===== config.mk =====
export PLATFORM = asap7
export DESIGN_NAME = usb2_tx_serializer
export DESIGN_NICKNAME = d
export VERILOG_FILES = /design/src/rtl/usb2_tx_serializer.sv
export SDC_FILE = /design/constraint.sdc
export NUM_CORES = 1
export LEC_CHECK = 0
export ABC_CLOCK_PERIOD_IN_PS = 250
export BUFFER_PORTS_ARGS = -buffer_cell BUFx2_ASAP7_75t_R
export CORE_UTILIZATION = 25
export CORNER = BC
export DETAILED_ROUTE_END_ITERATION = 16
export PLACE_DENSITY = 0.52
export SYNTH_ARGS = -nofsm -noshare
export SYNTH_HDL_FRONTEND = slang
export SYNTH_SLANG_ARGS = --single-unit

===== constraint.sdc =====
# times in ps, capacitances in fF
create_clock -name clock -period 250 [get_ports clock]
set_input_delay 12.5 -clock clock [delete_from_list [all_inputs] [get_ports clock]]
set_output_delay 12.5 -clock clock [all_outputs]
set_load 10 [all_outputs]

===== src/rtl/usb2_tx_serializer.sv =====
// usb2_tx_serializer: byte-wide UTMI-style transmit path to an NRZI line.
// Sends SYNC, LSB-first data with bit stuffing, then EOP. One line bit every
// OVERSAMPLE clocks.
// Optional build macro: USB2_TX_HS_EOP_EN selects a high-speed style EOP
// (0xFE through NRZI with stuffing suppressed). Otherwise a full-speed
// SE0,SE0,J EOP is sent.
module usb2_tx_serializer #(
  parameter int OVERSAMPLE = 5
) (
  input  logic       clock,
  input  logic       reset,
  input  logic       tx_valid,
  input  logic [7:0] tx_data,
  output logic       tx_ready,
  output logic       tx_dp,
  output logic       tx_dm,
  output logic       tx_oe,
  output logic       tx_active
);

  localparam int TW = (OVERSAMPLE > 2) ? $clog2(OVERSAMPLE) : 1;

`ifdef USB2_TX_HS_EOP_EN
  localparam logic [7:0] HS_EOP_BYTE = 8'hFE;
`endif

  typedef enum logic [1:0] {
    ST_IDLE = 2'd0,
    ST_SYNC = 2'd1,
    ST_DATA = 2'd2,
    ST_EOP  = 2'd3
  } state_t;

  state_t        state_reg, state_next;
  logic [TW-1:0] tick_cnt_reg, tick_cnt_next;
  logic [3:0]    bit_cnt_reg, bit_cnt_next;   // bits emitted in current SYNC/byte/EOP
  logic [2:0]    ones_reg, ones_next;         // consecutive data ones on the line
  logic [7:0]    shift_reg, shift_next;
  logic          level_reg, level_next;       // NRZI level, 1 = J
  logic          dp_reg, dp_next;
  logic          dm_reg, dm_next;
  logic          oe_reg, oe_next;
  logic          active_reg, active_next;

  logic          tick;
  logic          do_emit;
  logic          emit_bit;
  logic          enter_eop;
  logic [3:0]    eop_idx;

  assign tick      = (tick_cnt_reg == TW'(OVERSAMPLE - 1));
  assign tx_dp     = dp_reg;
  assign tx_dm     = dm_reg;
  assign tx_oe     = oe_reg;
  assign tx_active = active_reg;

  // State and line registers; reset parks the line at J with the driver off.
  always_ff @(posedge clock) begin
    if (reset) begin
      state_reg    <= ST_IDLE;
      tick_cnt_reg <= '0;
      bit_cnt_reg  <= '0;
      ones_reg     <= '0;
      shift_reg    <= '0;
      level_reg    <= 1'b1;
      dp_reg       <= 1'b1;
      dm_reg       <= 1'b0;
      oe_reg       <= 1'b0;
      active_reg   <= 1'b0;
    end else begin
      state_reg    <= state_next;
      tick_cnt_reg <= tick_cnt_next;
      bit_cnt_reg  <= bit_cnt_next;
      ones_reg     <= ones_next;
      shift_reg    <= shift_next;
      level_reg    <= level_next;
      dp_reg       <= dp_next;
      dm_reg       <= dm_next;
      oe_reg       <= oe_next;
      active_reg   <= active_next;
    end
  end

  // Next-state, line symbol and handshake; everything except the tick
  // counter moves only on bit-tick cycles.
  always_comb begin
    state_next    = state_reg;
    tick_cnt_next = tick ? '0 : TW'(tick_cnt_reg + 1'b1);
    bit_cnt_next  = bit_cnt_reg;
    ones_next     = ones_reg;
    shift_next    = shift_reg;
    level_next    = level_reg;
    dp_next       = dp_reg;
    dm_next       = dm_reg;
    oe_next       = oe_reg;
    tx_ready      = 1'b0;
    do_emit       = 1'b0;
    emit_bit      = 1'b0;
    enter_eop     = 1'b0;
    eop_idx       = bit_cnt_reg;

    if (tick) begin
      case (state_reg)
        ST_IDLE: begin
          level_next = 1'b1;
          dp_next    = 1'b1;
          dm_next    = 1'b0;
          oe_next    = 1'b0;
          if (tx_valid) begin
            // SYNC bit 0 goes out on this same tick
            state_next   = ST_SYNC;
            do_emit      = 1'b1;
            emit_bit     = 1'b0;
            bit_cnt_next = 4'd1;
            ones_next    = '0;
            oe_next      = 1'b1;
          end
        end
        ST_SYNC: begin
          do_emit      = 1'b1;
          emit_bit     = (bit_cnt_reg == 4'd7);
          bit_cnt_next = bit_cnt_reg + 4'd1;
          if (bit_cnt_reg == 4'd7) begin
            // park at a byte boundary; the trailing SYNC 1 counts toward stuffing
            state_next = ST_DATA;
            ones_next  = 3'd1;
          end
        end
        ST_DATA: begin
          if (ones_reg == 3'd6) begin
            // stuffed 0; shift register and bit count hold
            do_emit   = 1'b1;
            emit_bit  = 1'b0;
            ones_next = '0;
          end else if (bit_cnt_reg == 4'd8) begin
            if (tx_valid) begin
              tx_ready     = 1'b1;
              do_emit      = 1'b1;
              emit_bit     = tx_data[0];
              shift_next   = {1'b0, tx_data[7:1]};
              bit_cnt_next = 4'd1;
              ones_next    = tx_data[0] ? 3'(ones_reg + 3'd1) : 3'd0;
            end else begin
              enter_eop = 1'b1;
            end
          end else begin
            do_emit      = 1'b1;
            emit_bit     = shift_reg[0];
            shift_next   = {1'b0, shift_reg[7:1]};
            bit_cnt_next = bit_cnt_reg + 4'd1;
            ones_next    = shift_reg[0] ? 3'(ones_reg + 3'd1) : 3'd0;
          end
        end
        default: ;
      endcase

      // EOP sequencing, shared by the entry tick and the EOP state itself
      if (enter_eop || (state_reg == ST_EOP)) begin
        eop_idx      = enter_eop ? 4'd0 : bit_cnt_reg;
        state_next   = ST_EOP;
        bit_cnt_next = eop_idx + 4'd1;
        ones_next    = '0;
        oe_next      = 1'b1;
`ifdef USB2_TX_HS_EOP_EN
        if (eop_idx < 4'd8) begin
          do_emit  = 1'b1;
          emit_bit = HS_EOP_BYTE[eop_idx[2:0]];
        end else begin
          state_next   = ST_IDLE;
          bit_cnt_next = '0;
          level_next   = 1'b1;
          dp_next      = 1'b1;
          dm_next      = 1'b0;
          oe_next      = 1'b0;
        end
`else
        if (eop_idx < 4'd2) begin
          dp_next = 1'b0;
          dm_next = 1'b0;
        end else if (eop_idx == 4'd2) begin
          level_next = 1'b1;
          dp_next    = 1'b1;
          dm_next    = 1'b0;
        end else begin
          state_next   = ST_IDLE;
          bit_cnt_next = '0;
          level_next   = 1'b1;
          dp_next      = 1'b1;
          dm_next      = 1'b0;
          oe_next      = 1'b0;
        end
`endif
      end

      // NRZI: a 0 toggles the level, a 1 holds it
      if (do_emit) begin
        level_next = emit_bit ? level_reg : ~level_reg;
        dp_next    = level_next;
        dm_next    = ~level_next;
      end
    end

    active_next = (state_next != ST_IDLE);
  end

endmodule


==> impl_results.md, run 1 <==
* Status: finished clean
* Starting Density at 25.6%
* Worst clock skew on the final layout at 3.72 ps
* Final Power at 274 uW
* Total setup buffers inserted after CTS at 0
* Worst setup slack for register-to-register paths at 38 ps
* Pwr/cell area at 10500 nW/um^2
* Start of the worst register-to-register path: ones_reg[1]
* Post-placement setup slack at 41.4 ps
* Time the final worst path needs with I/O delays and setup at 226 ps
* Cts bufs inserted at 3
* IO Pins at 16
* Number of buffers between clock root and the deepest sink at 2
* CTS tree: built
* Gate Count Post-Synth at 190
* Setup repair after global routing missed its margin: false
* Antenna Violating Nets Remaining at 0
* Post-synthesis sequential element count at 24
* Count of inserted antenna diode cells at 0
* Maximum number of pins on one net before global-route repair at 16
* Wire length on M3 at 184 um
* Least-Margin Pin Slew at 70.8 ps
* RePlAce Congestion at 0.542
* Iteration-0 DRC Markers at 31
* CP Launch Point: bit_cnt_reg[0]
* Proportion of synthesized chip area in sequential cells at 30.1%
* Worst slew margin at 77.9%
* Max-Cap Viols at 0
* First-pass detailed-route iteration total at 2
* Synth Warn # at 1
* Synthesized netlist net count at 201
* Via density at 6.11
* CP Class: register to output pin
* Critical Path Fanout Max at 9
* Post-detail-place hpwl at 322 um
* Post-route cell area at 26.0 um^2
* Cell area after technology mapping at 23.3 um^2
* M4 routed wirelength at 40 um
* PortBufs at 15
* Clock Root Buffer: BUFx2
* Clock latency on the worst-skew pair at 37 ps
* Worst ir drop on vdd at 2.03 mV
* Maximum level of the CTS H-tree at 1
* Mean area per synthesized cell at 0.123 um^2
* Count of endpoints failing hold in the final timing report at 0
* Site row count at 35
* Final global-route overflow total at 0
* Most frequent cells in the layout: 24 x DFFHQNx1, 21 x INVx1, 20 x BUFx2, 19 x OA21x2, 15 x NAND2x1
* Core Region at 90.8 um^2
* Sinks on the clock net at 24
* Largest register FFs at 7
* Finish-stage setup viols at 0
* Leak at 0.0166 uW
* Proportion of netlist area held by the largest area contributor at 30.1%
* Average wire per standard cell at 1.56 um
* Achievable frequency at 4.43 GHz
* Total via count in the routed design at 1680
* Filler Cell Count at 421
* Share of final-layout standard cells stronger than drive strength 1 at 36.1%
* Synth top area cells: DFFHQNx1 30%, OA21x2 8.3%, NAND2x1 5.6%
* Final layout net count at 217
* Height of the die at 11.7 um
* Worst min-delay path startpoint: tx_data[3]
* Wire length of the first global-routing pass at 695 um
* Die X at 11.7 um
* Setup TNS at 0 ps
* Final critical-path setup slack at 24.4 ps
* Synth-to-layout area growth at 11.6%
* Dpl cell area at 25.5 um^2
* Die ar. at 136 um^2
* Vias in the first global route at 1485
* Most common cell after layout, fill and taps aside: DFFHQNx1
* Hold WS at 8.03 ps
* Sum of routed wire segments on M2 at 201 um
* Element type at the critical path end: output pin
* Fin. max-slew vios at 0
* Final Cycle Share at 90.2%
* Clock transition at the registers of the reported paths at 31 ps
* Remaining DRCs at 0
* Data required, critical path at 238 ps
* Number of different library cells in the post-synthesis netlist at 34
* Post-synthesis cell type with the largest combined area: DFFHQNx1
* Classification of the worst-slack hold path: input pin to register
* Global-route usage over all layers at 3.92%
* Kind of start point of the critical path: register
* Arrival time of data at the critical path endpoint at 213 ps
* Final wirelength at 429 um
==> cells by family after synthesis <==
family	after synthesis	share of synthesized area, %
xor+xnor	3	2.07
simple gates	67	27.4
compound gates	62	30.1
buf+inv	34	10.4
flops	24	30.1
==> layer usage <==
layer	GRT usage, %	share of wire, %	up-vias
M5	0.459	0.47	0
M2	10.0	47	904
M4	1.86	9.3	2
M1	-	-	697
M3	6.85	43	77
M7	0	0	-
M6	0	0	0
==> metrics by stage <==
| step | utilization [%] | cells |
|---|---|---|
| after CTS | 28.6 | 275 |
| after floorplan | - | 190 |
| final | 28.6 | 275 |
| after global routing | 28.6 | 275 |
| after global placement | 28.1 | 269 |
| after detailed placement | 28.1 | 269 |
==> worst paths after layout <==
| check | end | depth (start not counted) |
|---|---|---|
| worst min-delay path | shift_reg[2] | 3 |
| worst max register to register | tx_dm | 6 |
| worst max-delay path | tx_ready | 5 |
| worst min register to register | tx_dm | 2 |
==> report_power, final <==
group	total (uW)	switching, uW	internal, uW
Sequential	156	4.39	151
Combinational	45.2	26.3	18.9
Clock	72.9	46.8	26.1
==> area by class of cell <==
type	count	area, um^2	area share, %
Sequential cell	24	7.00	26.9
Inverter	23	1.08	4.15
Timing Repair Buffer	22	1.68	6.45
Tap cell	70	2.04	7.85
Clock buffer	4	0.335	1.29
Multi-Input combinational cell	132	13.9	53.3
==> synthesized netlist by cell type (all sizes together) <==
master,n
AND2,5
AND3,8
AND4,1
AND5,1
AO21,11
AO22,1
AO221,4
AO32,4
AOI21,5
AOI211,1
AOI221,1
BUF,11
DFFHQN,24
INV,23
NAND2,15
NAND3,3
NOR2,14
OA21,19
OA211,10
OA31,1
OAI21,5
OR2,5
OR3,9
OR4,4
OR5,2
XNOR2,3
==> worst max-delay path: stages (launching register included) <==
cell      delay [ps]
DFFHQNx1          53
AND3x1            41
NAND2x1           19
INVx1             14
AND3x1            21
BUFx2             27
==> repair_timing <==
| item | CTS | global route |
|---|---|---|
| hold endpoints to repair | 6 | 0 |
| gates resized for setup | 0 | 0 |
| hold buffers | 2 | 0 |
(Power assumes the default switching activity.)
==> run 2, diff against run 1 <==
Settings changed: ABC_CLOCK_PERIOD_IN_PS 250 to 180, CELL_PAD_IN_SITES_DETAIL_PLACEMENT from default to 0, CELL_PAD_IN_SITES_GLOBAL_PLACEMENT from default to 1, CORE_UTILIZATION 25 to 40, PLACE_DENSITY 0.52 to 0.84.
Clock period 250 ps to 180 ps, I/O delays scaled along.
==> impl_results.md, run 2 (synthesis results as in run 1) <==
* Status: complete, but fails checks
* Violations in the final reports: setup timing
* Setup TNS at -183 ps
* Critical Path Fanout Max at 4
* Site row count at 27
* Leak at 0.0275 uW
* Vias in the first global route at 1923
* Wire length of the first global-routing pass at 837 um
* Finish-stage setup viols at 16
* Time the final worst path needs with I/O delays and setup at 204 ps
* M4 routed wirelength at 35 um
* Data required, critical path at 212 ps
* Pwr/cell area at 12300 nW/um^2
* Synth-to-layout area growth at 40.5%
* Element type at the critical path end: register
* RePlAce Congestion at 0.539
* Sinks on the clock net at 24
* R2R Path End: tx_dm
* Final wirelength at 509 um
* PortBufs at 15
* Fin. max-slew vios at 0
* Final layout net count at 281
* Most common cell after layout, fill and taps aside: BUFx3
* Starting Density at 42.2%
* Number of buffers between clock root and the deepest sink at 2
* Count of endpoints failing hold in the final timing report at 0
* First-pass detailed-route iteration total at 3
* Worst min-delay path startpoint: tx_data[6]
* Endpoint of the worst hold-timing path: shift_reg[5]
* Sum of routed wire segments on M2 at 197 um
* Least-Margin Pin Slew at 69.0 ps
* Achievable frequency at 4.90 GHz
* Kind of start point of the critical path: register
* Core Region at 55.1 um^2
* Post-detail-place hpwl at 363 um
* Worst ir drop on vdd at 3.43 mV
* Final Cycle Share at 113%
* Most frequent cells in the layout: 56 x BUFx3, 24 x DFFHQNx1, 20 x BUFx2, 19 x OA21x2, 18 x INVx1
* Count of inserted antenna diode cells at 0
* Average wire per standard cell at 1.58 um
* Maximum number of pins on one net before global-route repair at 15
* Worst slew margin at 78.4%
* Wire length on M3 at 268 um
* Final critical-path setup slack at -24.0 ps
* Height of the die at 9.63 um
* Share of final-layout standard cells stronger than drive strength 1 at 55.8%
* Remaining DRCs at 0
* Cts bufs inserted at 3
* Instance count along the most critical hold path at 3
* Setup repair after global routing missed its margin: true
* Total via count in the routed design at 2000
* IO Pins at 16
* Arrival time of data at the critical path endpoint at 236 ps
* Die ar. at 92.7 um^2
* Die X at 9.63 um
* Global-route usage over all layers at 7.20%
* CP Class: register to register
* Via density at 6.19
* CTS tree: built
* Clock transition at the registers of the reported paths at 35 ps
* Worst setup slack for register-to-register paths at -24 ps
* Length in cells of the worst reg-to-reg path at 7
* Clock Root Buffer: BUFx2
* Maximum level of the CTS H-tree at 1
* Placed cell count at 298
* Worst clock skew on the final layout at 3.68 ps
* Classification of the worst-slack hold path: input pin to register
* Post-Layout Cell Count at 323
* Max-Cap Viols at 0
* Start of the worst register-to-register path: state_reg[1]
* Clock latency on the worst-skew pair at 39 ps
* Antenna Violating Nets Remaining at 0
* Final global-route overflow total at 0
* Largest register FFs at 7
* Iteration-0 DRC Markers at 51
[run 2: how the worst max path moves through the flow]
| stage | from | slack [ps] | endpoint |
|---|---|---|---|
| 2_1_floorplan | ones_reg[1] | -20 | tx_dm |
| 3_3_place_gp | state_reg[1] | -15 | bit_cnt_reg[3] |
| 3_5_place_dp | state_reg[1] | -16 | bit_cnt_reg[3] |
| 4_1_cts | state_reg[1] | -23 | tx_dm |
| 5_1_grt | state_reg[1] | -27 | tx_dm |
| 6_report | state_reg[1] | -24 | tx_dm |
[run 2: layout make-up]
cell class	count	area, um^2
fillers	308	22.4
multi-input cells	132	14.6
repair buffers	86	8.12
flip-flops and latches	24	7.00
well taps	54	1.57
inverters	23	1.12
clock buffers	3	0.219
clock inverters	1	0.0729
[run 2: metal layers]
| layer | vias to the layer above | track usage, % | share of wire [%] |
|---|---|---|---|
| M4 | 11 | 2.17 | 6.9 |
| M6 | 0 | 0 | 0 |
| M3 | 100 | 15.4 | 53 |
| M1 | 824 | - | - |
| M5 | 0 | 1.09 | 1.4 |
| M2 | 1065 | 16.0 | 39 |
| M7 | - | 0 | 0 |
[run 2: timing repair]
item,4_1_cts,5_1_grt
setup buffers,15,5
gates cloned,1,0
resized for setup,22,8
setup endpoints to repair,21,21
hold endpoints to repair,6,0
pin swaps,28,23
hold buffers,2,0
[run 2: critical path, cell delays in order (launching register included)]
cell and delay, ps:
DFFHQNx1 53, INVx5 6, OA211x2 29, BUFx6f 15, AO32x1 25, OR2x2 21, OR5x1 32, NAND3x1 13
[run 2: report_power, final]
group | internal (uW) | switching, uW | total (uW)
logic | 43.1 | 45.2 | 88.4
clock network | 26.4 | 72.2 | 98.6
registers | 210 | 3.53 | 214
total | 280 | 121 | 401
[run 2: metrics by stage]
| step | hold slack, ps | instance area, um^2 | power (uW) | setup WS, ps | utilization, % |
|---|---|---|---|---|---|
| after floorplan | 17.4 | 23.5 | 278 | -19.7 | - |
| after global placement | 37.8 | 29.2 | 300 | -14.5 | 53.0 |
| after detailed placement | 37.2 | 29.2 | 300 | -15.9 | 53.0 |
| after CTS | 2.28 | 31.9 | 397 | -23.4 | 57.8 |
| after global routing | 1.83 | 32.7 | 410 | -27.4 | 59.3 |
| final | 2.42 | 32.7 | 401 | -24.0 | 59.3 |
==> run 3, diff against run 2 <==
Settings changed: CORE_UTILIZATION 40 to 42, PLACE_DENSITY 0.84 to 0.87.
==> impl_results.md, run 3 (synthesis results as in run 1) <==
* Endpoint of the worst hold-timing path: shift_reg[4]
* Largest register FFs at 7
* Buffers & Inverters on Critical Path at 2
* Cts bufs inserted at 3
* Filler Cell Count at 287
* Site row count at 27
* Setup repair after global routing missed its margin: true
* PortBufs at 15
* Max-Cap Viols at 0
* Total via count in the routed design at 1938
* Kind of start point of the critical path: register
* Time the final worst path needs with I/O delays and setup at 203 ps
* Maximum level of the CTS H-tree at 1
* Wire length of the first global-routing pass at 779 um
* IO Pins at 16
* Die ar. at 89.2 um^2
* Achievable frequency at 4.92 GHz
* Classification of the worst-slack hold path: input pin to register
* Worst clock skew on the final layout at 3.25 ps
* Leak at 0.0253 uW
* Post-detail-place hpwl at 351 um
* Final standard cell utilization of the core at 58.3%
* Instance count along the most critical hold path at 3
* Worst ir drop on vdd at 3.50 mV
* Maximum cell stage delay along the critical path at 47 ps
* Final layout net count at 273
* R2R Path End: level_reg
* Clock Root Buffer: BUFx2
* Clock latency on the worst-skew pair at 38 ps
* Crit-path cells: OR2x2 > OA211x2 > AND2x4 > BUFx6f > AND3x4 > BUFx6f
* Sinks on the clock net at 24
* Least-Margin Pin Slew at 68.5 ps
* Height of the die at 9.45 um
* CP Class: register to output pin
* Average wire per standard cell at 1.52 um
* Element type at the critical path end: output pin
* Arrival time of data at the critical path endpoint at 194 ps
* First-pass detailed-route iteration total at 4
* Final global-route overflow total at 0
* Via density at 6.15
* Critical path's top delay family: simple AND/OR/NAND/NOR gates
* Critical Path Fanout Max at 4
* Antenna Violating Nets Remaining at 0
* Share of final-layout standard cells stronger than drive strength 1 at 52.5%
* Finish-stage setup viols at 16
* Final Cycle Share at 113%
* CTS tree: built
* Worst slew margin at 78.6%
* Global-route usage over all layers at 6.73%
* Violations in the final reports: setup timing
* Final wirelength at 478 um
* Final critical-path setup slack at -23.1 ps
* Data required, critical path at 171 ps
* Fin. max-slew vios at 0
* Remaining DRCs at 0
* Starting Density at 43.2%
* Count of inserted antenna diode cells at 0
* Number of buffers between clock root and the deepest sink at 2
* Most common cell on crit path: BUFx6f
* Hold WS at 4.02 ps
* Most common cell after layout, fill and taps aside: BUFx3
* Vias in the first global route at 1763
* Post-route cell area at 31.5 um^2
* Master of the slowest instance on the critical path: DFFHQNx2
* Status: complete, but fails checks
* Maximum number of pins on one net before global-route repair at 15
* Length in cells of the worst reg-to-reg path at 8
* Pwr/cell area at 12600 nW/um^2
* Clock transition at the registers of the reported paths at 32 ps
* Synth-to-layout area growth at 35.1%
* RePlAce Congestion at 0.522
* Die X at 9.45 um
* Dpl cell area at 29.3 um^2
* Start of the worst register-to-register path: ones_reg[1]
* Count of endpoints failing hold in the final timing report at 0
* Core Region at 53.9 um^2
* Iteration-0 DRC Markers at 27
* Worst min-delay path startpoint: tx_data[5]
* Worst setup slack for register-to-register paths at -19 ps
* Most frequent cells in the layout: 52 x BUFx3, 23 x DFFHQNx1, 20 x INVx1, 19 x OA21x2, 19 x BUFx2
==> run 3: through the flow <==
step / setup TNS [ps] / power, uW / setup slack [ps] / std cells
2_1_floorplan: -139 / 278 / -19.7 / 190
3_3_place_gp: -167 / 303 / -21.2 / 295
3_5_place_dp: -208 / 303 / -23.9 / 295
4_1_cts: -98.3 / 396 / -22.2 / 312
5_1_grt: -234 / 405 / -26.5 / 315
6_report: -161 / 395 / -23.1 / 315
==> run 3: cell type report <==
| class | instances | area (um^2) | area share [%] |
|---|---|---|---|
| well taps | 54 | 1.57 | 5.00 |
| flip-flops and latches | 24 | 7.01 | 22.3 |
| multi-input cells | 132 | 14.3 | 45.5 |
| repair buffers | 78 | 7.17 | 22.8 |
| inverters | 23 | 1.09 | 3.48 |
| clock buffers | 3 | 0.219 | 0.695 |
| clock inverters | 1 | 0.0729 | 0.232 |
==> run 3: what timing repair did <==
action                                  4_1_cts  5_1_grt
hold buffers                                  2        0
resized for setup                            12        1
setup buffers                                11        4
endpoints found under the hold margin         4        0
cloned                                        0        0
pin swaps                                    17       10
endpoints found under the setup margin       19       21
==> run 3: tightest hold or removal path: stages <==
cell and delay (ps):
BUFx2 10, OA211x2 20, OA21x2 16
==> run 3: power breakdown <==
part | switching (uW) | total (uW) | leakage (uW) | internal, uW
registers | 3.67 | 214 | 0.00392 | 210
clock network | 67.8 | 94.1 | 0.000179 | 26.3
logic | 44.2 | 87.1 | 0.0212 | 42.9
total | 116 | 395 | 0.0253 | 279
==> run 3: routing by layer <==
layer	share of wire (%)	wire (um)	global-route usage, %
M2	40	191	15.2
M3	49	236	13.9
M4	9.2	44	2.04
M5	1.3	6	1.26
M6	0	0	0
M7	0	0	0
==> run 3: worst max path at each step <==
stage	start	endpoint	slack (ps)	cells after the start
2_1_floorplan	ones_reg[1]	tx_dm	-20	6
3_3_place_gp	ones_reg[1]	tx_dm	-21	6
3_5_place_dp	ones_reg[1]	tx_dm	-24	6
4_1_cts	ones_reg[1]	tx_ready	-22	6
5_1_grt	ones_reg[1]	tx_ready	-26	6
6_report	ones_reg[1]	tx_ready	-23	6
